--- config.mk ---
export PLATFORM = ihp-sg13g2
export DESIGN_NAME = conv_maxpool_2x2
export DESIGN_NICKNAME = d
export VERILOG_FILES = /design/src/rtl/conv_maxpool_2x2.sv
export SDC_FILE = /design/constraint.sdc
export NUM_CORES = 1
export LEC_CHECK = 0
export BUFFER_PORTS_ARGS = -buffer_cell sg13g2_buf_1
export CORE_ASPECT_RATIO = 0.9
export CORE_MARGIN = 20
export CORE_UTILIZATION = 56
export DETAILED_ROUTE_END_ITERATION = 10
export PLACE_DENSITY = 0.79
export SLEW_MARGIN = 20
export SYNTH_ARGS = -nofsm -noshare
export SYNTH_HDL_FRONTEND = slang
export SYNTH_SLANG_ARGS = --single-unit
--- constraint.sdc ---
create_clock -name clk -period 2.62 [get_ports clk]
set_clock_uncertainty 0.2 [all_clocks]
set_input_delay 0.393 -clock clk [delete_from_list [all_inputs] [get_ports clk]]
set_output_delay 0.393 -clock clk [all_outputs]
set_load 0.01 [all_outputs]
--- src/rtl/conv_maxpool_2x2.sv ---
// conv_maxpool_2x2
//   Streaming 2x2 / stride-2 max-pool stage that sits behind conv_top.
//   Pixels arrive in raster order, one per valid beat, with no backpressure.
//   A pooled pixel is emitted one cycle after the beat that completes its
//   window (odd row, odd column). One line buffer of IMG_W/2 entries holds
//   the horizontal pair maxima of the even row of each window pair.
//
//   Optional build macro: MAXPOOL_RELU_EN
//     When defined, negative pooled results are clamped to zero before the
//     output register. When undefined, the raw signed maximum is passed on.
//
// Parameters
//   DATA_W : pixel width, signed two's complement
//   IMG_W  : input frame width in pixels (>= 2)
//   IMG_H  : input frame height in pixels (>= 2)
//
// Ports
//   clk          : clock, rising edge
//   rst          : asynchronous reset, active low
//   data_i       : convolution result pixel
//   valid_i      : data_i valid this cycle (gaps allowed)
//   data_o       : pooled pixel, held while valid_o is low
//   valid_o      : one-cycle pulse per pooled pixel
//   frame_done_o : one-cycle pulse marking the end of a pooled frame
module conv_maxpool_2x2 #(
  parameter int DATA_W = 16,
  parameter int IMG_W  = 26,
  parameter int IMG_H  = 26
) (
  input  logic              clk,
  input  logic              rst,
  input  logic [DATA_W-1:0] data_i,
  input  logic              valid_i,
  output logic [DATA_W-1:0] data_o,
  output logic              valid_o,
  output logic              frame_done_o
);

  localparam int COL_W = $clog2(IMG_W);
  localparam int ROW_W = $clog2(IMG_H);
  localparam int LB_D  = IMG_W / 2;
  localparam int LB_AW = (LB_D > 1) ? $clog2(LB_D) : 1;

  localparam logic [COL_W-1:0] COL_LAST     = COL_W'(IMG_W - 1);
  localparam logic [ROW_W-1:0] ROW_LAST     = ROW_W'(IMG_H - 1);
  // Position of the beat that completes the bottom-right pooled window.
  localparam logic [COL_W-1:0] WIN_COL_LAST = COL_W'(2 * (IMG_W / 2) - 1);
  localparam logic [ROW_W-1:0] WIN_ROW_LAST = ROW_W'(2 * (IMG_H / 2) - 1);
  localparam bit               H_ODD        = (IMG_H % 2) != 0;

  logic [COL_W-1:0]         col;
  logic [ROW_W-1:0]         row;
  logic signed [DATA_W-1:0] pair_lat;
  logic signed [DATA_W-1:0] pix;
  logic signed [DATA_W-1:0] pair_max;
  logic signed [DATA_W-1:0] lb_rd;
  logic signed [DATA_W-1:0] win_max;
  logic signed [DATA_W-1:0] result;
  logic signed [DATA_W-1:0] linebuf [LB_D];
  logic [LB_AW-1:0]         lb_idx;
  logic                     lb_wr;
  logic                     win_done;
  logic                     frame_end;

  always_comb begin
    pix      = data_i;
    lb_idx   = LB_AW'(col >> 1);
    lb_rd    = linebuf[lb_idx];
    pair_max = (pix > pair_lat) ? pix : pair_lat;
    win_max  = (lb_rd > pair_max) ? lb_rd : pair_max;
`ifdef MAXPOOL_RELU_EN
    result   = win_max[DATA_W-1] ? '0 : win_max;
`else
    result   = win_max;
`endif
    // An odd trailing column/row is always at an even index, so the odd-bit
    // qualifiers below ignore it without extra logic.
    lb_wr    = valid_i && !row[0] && col[0];
    win_done = valid_i && row[0] && col[0];
    // With odd IMG_H the frame ends on the discarded last row, so the done
    // pulse follows the final input beat instead of the final window.
    if (H_ODD) begin
      frame_end = valid_i && (row == ROW_LAST) && (col == COL_LAST);
    end else begin
      frame_end = win_done && (row == WIN_ROW_LAST) && (col == WIN_COL_LAST);
    end
  end

  always_ff @(posedge clk or negedge rst) begin
    if (!rst) begin
      col          <= '0;
      row          <= '0;
      pair_lat     <= '0;
      data_o       <= '0;
      valid_o      <= 1'b0;
      frame_done_o <= 1'b0;
    end else begin
      valid_o      <= win_done;
      frame_done_o <= frame_end;
      if (win_done) begin
        data_o <= result;
      end
      if (valid_i) begin
        if (!col[0]) begin
          pair_lat <= pix;
        end
        if (col == COL_LAST) begin
          col <= '0;
          row <= (row == ROW_LAST) ? '0 : row + ROW_W'(1);
        end else begin
          col <= col + COL_W'(1);
        end
      end
    end
  end

  // Every entry is rewritten on an even row before the odd row reads it,
  // so the line buffer carries no reset.
  always_ff @(posedge clk) begin
    if (lb_wr) begin
      linebuf[lb_idx] <= pair_max;
    end
  end

endmodule

==> key figures, run 1 <==
Routing
  – Metal2 Wirelength: around 24 mm
  – DRT Wirelength: about 47 mm
  – Detailed-route via count: between 10000 and 15000
  – Metal4 wire length: between 2 and 2.5 mm
  – Max layer used: Metal5
  – Drt via density: between 6 and 7
  – Drt pass-1 iters: 5
  – DR WL/cell: approximately 28 µm
  – Antenna viol nets, final: 0
  – Initial DRC count: slightly above 600
  – Drt drc: 0
  – Metal3 WL post-DR: 20.11 mm

Outcome
  – Status: finished, violations left
  – Failing checks: negative setup slack

Synth
  – Synth Flop Type: dfrbpq_1
  – Post-synth top area share: about 53%
  – Area leader, netlist: dfrbpq_1
  – Syn avg cell area: between 15 and 20 µm²
  – Synthesis-stage register bit count: between 200 and 300
  – Syn. warnings: 1
  – Post-synth design cell area: roughly 23000 µm²
  – Main area contributors after synthesis: dfrbpq_1, mux4_1, a21oi_1
  – Synth cell types: 32
  – Post-Synthesis Cells: approximately 1300
  – Sequential share of the synthesized area: roughly 53%

Finish
  – Post-Layout Cell Count: roughly 1700
  – Share of layout cells above drive strength 1: under 10%
  – Layout area overhead: 19.81%
  – Fin area: between 20000 and 30000 µm²
  – Antenna fix cells: 0
  – Fillcell total: ~1800
  – Nets: 1705

Power
  – Total power: approximately 0.018 W
  – Leakage: slightly below 1000 nW
  – Maximum VDD drop: about 16 mV
  – PD cells: approximately 660 nW/µm²

Clock network
  – Root buf cell: buf_8
  – CTS Buffer Depth: 3
  – Clock sinks: 252
  – Post-CTS Hold Fix Bufs: 0
  – Num CTS Buffers: 41
  – CTS tree: built
  – Worst skew pair latency: about 0.30 ns
  – Clk pin slew, worst setup/hold paths: 0.02 ns
  – H-tree Lvls: 3

STA
  – Crit path time final: approximately 2.7 ns
  – Final period utilization: 102.3%
  – Max Fclk: around 370 MHz
  – Worst setup margin: -0.06092 ns
  – Worst slew pin tran: approximately 0.5 ns
  – Max Slew Vio Count: 0
  – Headroom to the max-slew limit: around four fifths
  – Final hold vios: 0
  – Pins over their fanout limit: 0
  – RSZ-0062 raised after global routing: yes
  – Final setup viols: 15

Floorplanning
  – Die width: approximately 250 µm
  – Ports: 37
  – Placement row count: 50
  – Die area: 59300 µm²
  – Core box area: a little over 40000 µm²
  – Tap cells: 0
  – Initial Util: approximately 57%
  – Die Height: around 230 µm

Setup path
  – Worst endpoint data arrival time: ~2.7 ns
  – CP endpoint kind: flop
  – Critical path type: in2reg
  – Worst path required time: 2.58 ns
  – Critical path launch point type: input pin
  – Crit-path max FO: 8

Global route
  – First-pass GRT wire length: 73.29 mm
  – Largest net degree at the start of global routing: 9
  – Initial antenna violation count: 0
  – Total Routing Usage GR: approximately a tenth
  – Grt total ovfl: 0
  – Vias in the first global route: roughly 11000

Placed design
  – Dpl cells: between 1500 and 2000
  – Post-DP Area: about 26000 µm²
  – Post-DP HPWL: 35.73 mm
  – PortBufs: 36
  – Routability congestion estimate: 0.4959

Hold path
  – HP Class: in2reg

Job
  – Max Cap Viol: 0
## worst max-delay path, stage by stage
cell,delay (ns)
buf_1,0.07
or2_1,0.11
a221oi_1,0.20
and4_1,0.21
nand3b_1,0.08
a221oi_1,0.20
buf_8,0.15
buf_16,0.08
mux2_1,0.18
xor2_1,0.15
nand4_1,0.18
nor4_2,0.18
buf_2,0.16
buf_8,0.10
nor3_1,0.04
o21ai_1,0.05
nand3_1,0.10
## cells in the final DEF, fill, tap and decap left out, drive strengths merged, types with 7 or more instances in the layout
master and instances:
xor2 13, a22oi 23, nand2b 24, nor3 29
dfrbpq 252, a221oi 9, a21oi 209, mux2 20
o21ai 63, nor4 7, nor2b 13, nor2 235
nand3 47, mux4 64, buf 324, tiehi 208
nand2 54, or2 8, inv 55
## power by group
part	switching, W	internal [W]
registers	0.000675	0.00756
clock network	0.00112	0.00203
logic	0.00360	0.00333
## synth_stat cells, drive strengths merged, types with 9 or more instances
master and n:
nand3 47, nand2b 24, buf 121, a221oi 9
a21oi 209, o21ai 63, inv 54, nand2 54
mux2 20, nor3 29, a22oi 23, dfrbpq 252
nor2b 13, xor2 13, nor2 235, mux4 64
## path summary, 6_finish.rpt
| path | start | to | slack, ns | cells after the start |
|---|---|---|---|---|
| setup / recovery | data_i[10] | data_o[14]$_DFFE_PN0P_ | -0.06 | 17 |
| hold reg to reg | linebuf[0][6]$_DFFE_PP_ | linebuf[0][6]$_DFFE_PP_ | 0.10 | 2 |
| min in group asynchronous | rst | pair_lat[11]$_DFFE_PN0P_ | 0.27 | 1 |
| max in group asynchronous | rst | data_o[15]$_DFFE_PN0P_ | 1.41 | 4 |
| hold / removal | valid_i | col[0]$_DFFE_PN0P_ | 0.09 | 2 |
| setup reg to reg | pair_lat[10]$_DFFE_PN0P_ | data_o[14]$_DFFE_PN0P_ | -0.06 | 16 |
## cell families (layout without fill, tap and decap cells)
family,count (synthesis),in the layout,synth area share (%)
DFF,252,252,53.25
buffers and inverters,175,379,5.854
muxes,84,84,12.09
xor gates and xnor gates,18,18,1.127
other,1,208,0.03131
and+or+nand+nor,435,435,15.06
AOI/OAI and AO/OA,309,309,12.58
## repair_timing
action / 4_1_cts / 5_1_grt
setup buffers: 2 / 6
gates resized for setup: 7 / 7
cloned: 0 / 0
pin swaps: 10 / 11
setup endpoints to repair: 14 / 15
## flip-flops by register name, summed over array words and instances, names as in the netlist
register / count
col: 5
data_o: 16
frame_done_o: 1
linebuf: 208
pair_lat: 16
row: 5
valid_o: 1
## cell type report
cell class              count  area, µm²  share of cell area, %
clock buffers              41       1664                  5.990
clock inverters             1      10.89                0.03920
inverters                  54      293.9                  1.058
multi-input cells         846       9495                  34.18
flip-flops and latches    252      12350                  44.45
tie cells                 208       1510                  5.435
repair buffers            283       2455                  8.839
## per-stage QoR
step                setup WS (ns)  util (%)  TNS [ns]  hold WS (ns)
detailed placement        -0.3541     64.15    -4.939       0.09267
finish                   -0.06092     68.65   -0.4382       0.09020
CTS                      0.002738     68.39         0       0.07324
global placement          -0.2440     64.15    -3.459       0.08568
floorplan                 -0.1126         -    -1.374       0.07027
global route              -0.1665     68.65    -2.264       0.07029
## routing by layer
layer,GRT usage [%],up-vias
Metal4,0.3962,6
Metal5,0,-
Metal2,25.84,4835
Metal1,-,5306
Metal3,16.33,367
Power figures use the tool's default switching activity.
==> run 2: changes to the inputs <==
--- a/config.mk
+++ b/config.mk
@@ -8,9 +8,9 @@
 export BUFFER_PORTS_ARGS = -buffer_cell sg13g2_buf_1
 export CORE_ASPECT_RATIO = 0.9
 export CORE_MARGIN = 20
-export CORE_UTILIZATION = 56
+export CORE_UTILIZATION = 61
 export DETAILED_ROUTE_END_ITERATION = 10
-export PLACE_DENSITY = 0.79
+export PLACE_DENSITY = 0.82
 export SLEW_MARGIN = 20
 export SYNTH_ARGS = -nofsm -noshare
 export SYNTH_HDL_FRONTEND = slang
==> constraint.sdc (replaced) <==
create_clock -name clk -period 2.5 [get_ports clk]
set_clock_uncertainty 0.2 [all_clocks]
set_input_delay 0.375 -clock clk [delete_from_list [all_inputs] [get_ports clk]]
set_output_delay 0.375 -clock clk [all_outputs]
set_load 0.01 [all_outputs]
==> key figures, run 2 (synthesis results as in run 1) <==
Outcome
  – Failing checks: negative setup slack
  – Status: finished, violations left

STA
  – Max Slew Vio Count: 0
  – Headroom to the max-slew limit: around four fifths
  – Final period utilization: 109.4%
  – Final hold vios: 0
  – Pins over their fanout limit: 0
  – Worst slew pin tran: 0.4925 ns
  – Worst setup margin: -0.2353 ns
  – RSZ-0062 raised after global routing: yes
  – Hold Slack: between 0.08 and 0.09 ns
  – Max Fclk: 365.6 MHz
  – Final setup viols: 15
  – Crit path time final: between 2 and 3 ns

Hold path
  – HP Start: valid_i
  – Worst hold stages: 2
  – Hold Path Sink: col[0]$_DFFE_PN0P_
  – HP Class: in2reg

Floorplanning
  – Die area: 55220 µm²
  – Placement row count: 48
  – Die width: 245.5 µm
  – Core box area: roughly 37000 µm²
  – Ports: 37
  – Initial Util: between 60% and 70%
  – Die Height: 224.9 µm
  – Tap cells: 0

Clock network
  – Root buf cell: buf_8
  – Clock sinks: approximately 250
  – Post-CTS Hold Fix Bufs: 0
  – CTS Buffer Depth: 3
  – H-tree Lvls: 3
  – CTS tree: built
  – Num CTS Buffers: 41
  – Clk pin slew, worst setup/hold paths: approximately 0.03 ns
  – Worst skew pair latency: a little under 0.3 ns

Finish
  – Largest Register: linebuf
  – Biggest regs: linebuf (208), data_o (16), pair_lat (16)
  – Nets: between 1500 and 2000
  – Antenna fix cells: 0
  – Most frequent cells in the layout: buf_1, dfrbpq_1, nor2_1
  – Most common cell after layout, fill and taps aside: buf_1
  – Max reg flops: about 210
  – Share of layout cells above drive strength 1: 6.639%
  – Layout area overhead: 20.59%

Routing
  – Antenna viol nets, final: 0
  – Metal2 Wirelength: ~24 mm
  – Detailed-route via count: roughly 11000
  – Drt pass-1 iters: 5
  – DRT Wirelength: roughly 47 mm
  – Drt via density: around 6.2
  – DR WL/cell: about 27 µm
  – Max layer used: Metal5
  – Initial DRC count: between 500 and 600
  – Metal4 wire length: ~1.7 mm
  – Metal3 WL post-DR: 20.48 mm
  – Drt drc: 0

Setup path
  – Critical path launch point type: flop
  – Reg2reg setup slack: -0.24 ns
  – Reg2reg start: pair_lat[10]$_DFFE_PN0P_
  – Worst endpoint data arrival time: between 2 and 3 ns
  – Worst path required time: roughly 2.5 ns
  – Worst r2r dst: data_o[12]$_DFFE_PN0P_
  – Cells on worst reg2reg path: 15
  – Crit-path max FO: 8
  – CP endpoint kind: flop
  – Critical path type: reg2reg

Placed design
  – PortBufs: 36
  – Routability congestion estimate: 0.4938
  – Post-DP HPWL: about 36 mm

Power
  – Total power: 0.01917 W
  – Leakage: roughly 780 nW
  – Maximum VDD drop: 13.64 mV
  – PD cells: between 600 and 700 nW/µm²

Global route
  – Largest net degree at the start of global routing: 9
  – Initial antenna violation count: 0
  – Total Routing Usage GR: 10.97%
  – Grt total ovfl: 0
  – Vias in the first global route: 10530
  – First-pass GRT wire length: 72.19 mm

Job
  – Max Cap Viol: 0
run 2: cell types whose count changed in the layout (fill, tap and decap cells not counted), moves of 2 or more:
cell / delta
a21o_2: -2
buf_4: -2
a21o_1: +2
buf_16: -2
buf_2: +22
a21oi_1: -2
a21oi_2: +2
buf_1: +15
run 2: worst max path at each step:
stage | start | end | slack [ns] | cells past startpoint
floorplan | data_i[10] | data_o[0]$_DFFE_PN0P_ | -0.21 | 17
global placement | data_i[12] | data_o[1]$_DFFE_PN0P_ | -0.31 | 17
detailed placement | data_i[10] | data_o[9]$_DFFE_PN0P_ | -0.48 | 16
CTS | pair_lat[10]$_DFFE_PN0P_ | data_o[9]$_DFFE_PN0P_ | -0.17 | 16
global route | pair_lat[10]$_DFFE_PN0P_ | data_o[9]$_DFFE_PN0P_ | -0.43 | 16
finish | pair_lat[10]$_DFFE_PN0P_ | data_o[12]$_DFFE_PN0P_ | -0.24 | 15
run 2: through the flow:
stage | instance area (µm²) | setup slack [ns] | cells | utilization (%) | setup TNS (ns)
2_1_floorplan | 24770 | -0.2146 | 1481 | - | -2.904
3_3_place_gp | 26070 | -0.3140 | 1660 | 70.11 | -4.512
3_5_place_dp | 26080 | -0.4849 | 1661 | 70.13 | -11.78
4_1_cts | 27840 | -0.1651 | 1711 | 74.86 | -2.187
5_1_grt | 27960 | -0.4342 | 1717 | 75.18 | -6.262
6_report | 27960 | -0.2353 | 1717 | 75.18 | -3.161
run 2: final cells by class:
cell class,count,area (µm²)
timing repair buffer,315,2620
clock buffer,41,1664
clock inverter,1,10.89
sequential,252,12350
inverter,54,293.9
fill,1492,9232
tie,208,1510
multi-input combinational,846,9511
run 2: report_power, final:
part	switching (W)	internal [W]	total [W]
Sequential	0.000696	0.00793	0.00862
Combinational	0.00383	0.00344	0.00727
Clock	0.00115	0.00213	0.00328
Total	0.00567	0.0135	0.0192
run 2: critical path, stage by stage, from the launching register on:
cell,delay (ns)
dfrbpq_2,0.18
or2_1,0.11
a221oi_1,0.20
and4_1,0.21
nand3b_1,0.09
a221oi_1,0.21
buf_4,0.18
mux2_2,0.21
buf_1,0.09
a21o_1,0.13
a221oi_1,0.19
o21ai_1,0.12
a21o_1,0.17
buf_2,0.11
o21ai_1,0.12
nand3_1,0.10
run 2: what timing repair did:
action	CTS	global route
setup buffers	8	7
gates resized for setup	7	16
endpoints found under the setup margin	15	42
pin swaps	7	16
run 2: routing by layer:
| metal | vias to the layer above | global-route usage (%) |
|---|---|---|
| Metal2 | 4987 | 27.26 |
| Metal4 | 6 | 0.1345 |
| Metal5 | - | 0 |
| Metal1 | 5367 | - |
| Metal3 | 328 | 17.55 |
==> run 3: changes to the inputs <==
--- a/config.mk
+++ b/config.mk
@@ -8,9 +8,8 @@
 export BUFFER_PORTS_ARGS = -buffer_cell sg13g2_buf_1
 export CORE_ASPECT_RATIO = 0.9
 export CORE_MARGIN = 20
-export CORE_UTILIZATION = 61
+export CORE_UTILIZATION = 45
 export DETAILED_ROUTE_END_ITERATION = 10
-export PLACE_DENSITY = 0.82
 export SLEW_MARGIN = 20
 export SYNTH_ARGS = -nofsm -noshare
 export SYNTH_HDL_FRONTEND = slang
==> key figures, run 3 (synthesis results as in run 1) <==
Clock network
  – Clock sinks: between 200 and 300
  – H-tree Lvls: 3
  – Worst skew pair latency: approximately 0.29 ns
  – Post-CTS Hold Fix Bufs: 0
  – Num CTS Buffers: 41
  – CTS Buffer Depth: 3
  – Clk pin slew, worst setup/hold paths: about 0.020 ns
  – CTS tree: built
  – Root buf cell: buf_8

Routing
  – Antenna viol nets, final: 0
  – Drt pass-1 iters: 5
  – DR WL/cell: ~26 µm
  – Drt drc: 0
  – DRT Wirelength: 44.95 mm
  – Drt via density: just under 6
  – Initial DRC count: between 400 and 500
  – Detailed-route via count: 10160

STA
  – Hold Slack: around 0.098 ns
  – Headroom to the max-slew limit: approximately nine tenths
  – Max Slew Vio Count: 0
  – Crit path time final: ~2.7 ns
  – Final period utilization: 106.3%
  – Pins over their fanout limit: 0
  – Final hold vios: 0
  – Worst slew pin tran: 0.2958 ns
  – Max Fclk: roughly 380 MHz
  – Final setup viols: 15
  – Worst setup margin: -0.1566 ns
  – RSZ-0062 raised after global routing: yes

Placed design
  – Post-DP HPWL: 35.07 mm
  – Routability congestion estimate: 0.4694
  – PortBufs: 36
  – Dpl cells: approximately 1700

Power
  – Total power: between 0.015 and 0.02 W
  – PD cells: 679.1 nW/µm²
  – Maximum VDD drop: 12.10 mV
  – Leakage: approximately 1600 nW

Finish
  – Most frequent cells in the layout: buf_1, dfrbpq_1, nor2_1
  – Post-Layout Cell Count: roughly 1700
  – Post-layout util: a little under three fifths
  – Layout area overhead: 21.05%
  – Share of layout cells above drive strength 1: under 10%
  – Nets: 1740
  – Biggest regs: linebuf (208), data_o (16), pair_lat (16)
  – Antenna fix cells: 0
  – Max reg flops: ~210
  – Most common cell after layout, fill and taps aside: buf_1
  – Largest Register: linebuf

Global route
  – Grt total ovfl: 0
  – GR Util Metal4: less than 1%
  – Initial antenna violation count: 0
  – Largest net degree at the start of global routing: 9
  – Vias in the first global route: between 10000 and 15000
  – GRT Metal3 Usage: between 10% and 20%
  – GRT busiest layer: Metal2
  – First-pass GRT wire length: 70.68 mm
  – Metal2 usage: 19.21%
  – Total Routing Usage GR: approximately 8.3%

Setup path
  – Critical path type: reg2reg
  – Crit-path max FO: 8
  – Critical path launch point type: flop
  – CP endpoint kind: flop
  – Worst path required time: roughly 2.5 ns
  – Worst endpoint data arrival time: 2.62 ns

Outcome
  – Status: finished, violations left
  – Failing checks: negative setup slack

Floorplanning
  – Die Height: between 200 and 300 µm
  – Die width: ~280 µm
  – Tap cells: 0
  – Die area: between 70000 and 80000 µm²
  – Core box area: roughly 50000 µm²
  – Placement row count: 56
  – Initial Util: 45.82%
  – Ports: 37

Hold path
  – HP Class: reg2reg

Job
  – Max Cap Viol: 0
[run 3: changes by cell type in the layout (fill, tap and decap cells not counted), moves of 2 or more]
| cell | previous run | this run |
|---|---|---|
| buf_1 | 254 | 263 |
| buf_2 | 40 | 31 |
| buf_8 | 21 | 24 |
| mux2_1 | 18 | 15 |
| mux2_2 | 2 | 5 |
| buf_16 | 32 | 34 |
| buf_4 | 9 | 7 |
[run 3: per-layer routing]
metal | vias up | wire (µm)
Metal2 | 4651 | 22820
Metal4 | 2 | 950
Metal3 | 147 | 21140
Metal5 | - | 41
Metal1 | 5363 | -
[run 3: power breakdown]
part / internal (W) / switching, W
logic: 0.00347 / 0.00371
clock network: 0.00213 / 0.00116
registers: 0.00793 / 0.000661
[run 3: timing repair]
item | in CTS | in global routing
setup buffers | 6 | 4
pin swaps | 11 | 18
resized for setup | 15 | 17
endpoints found under the setup margin | 15 | 45
[run 3: area by class of cell]
cell class                 count  area, µm²
fill                        2690      22540
sequential                   252      12350
multi-input combinational    846       9500
timing repair buffer         318       2736
clock buffer                  41       1664
tie                          208       1510
inverter                      54      293.9
clock inverter                 1      10.89
[run 3: final timing paths]
path                                          start                  endpoint  slack [ns]  cells past startpoint
setup / recovery           pair_lat[10]$_DFFE_PN0P_    data_o[11]$_DFFE_PN0P_       -0.16                     17
hold / removal             linebuf[2][15]$_DFFE_PP_  linebuf[2][15]$_DFFE_PP_         0.1                      2
setup reg to reg           pair_lat[10]$_DFFE_PN0P_    data_o[11]$_DFFE_PN0P_       -0.16                     17
hold reg to reg            linebuf[2][15]$_DFFE_PP_  linebuf[2][15]$_DFFE_PP_         0.1                      2
max in group asynchronous                       rst   pair_lat[9]$_DFFE_PN0P_        1.37                      3
min in group asynchronous                       rst    data_o[14]$_DFFE_PN0P_        0.18                      1
[run 3: critical path, stage by stage (launching register included)]
cell,delay (ns)
dfrbpq_2,0.19
or2_1,0.10
a221oi_1,0.18
and4_1,0.22
nand3b_1,0.10
a221oi_1,0.19
buf_8,0.15
buf_16,0.08
mux2_1,0.17
xor2_1,0.10
nand4_1,0.12
buf_2,0.12
nor4_2,0.15
buf_2,0.13
or2_1,0.12
buf_8,0.10
a22oi_1,0.05
nand3_1,0.07
[run 3: stage by stage]
stage / setup WS (ns) / cell area, µm² / TNS (ns)
after detailed placement: -0.5311 / 26140 / -12.94
after CTS: -0.1572 / 27950 / -2.082
after global routing: -0.3356 / 28060 / -4.621
after floorplan: -0.2146 / 24770 / -2.904
after global placement: -0.4356 / 26140 / -7.796
final: -0.1566 / 28060 / -2.060
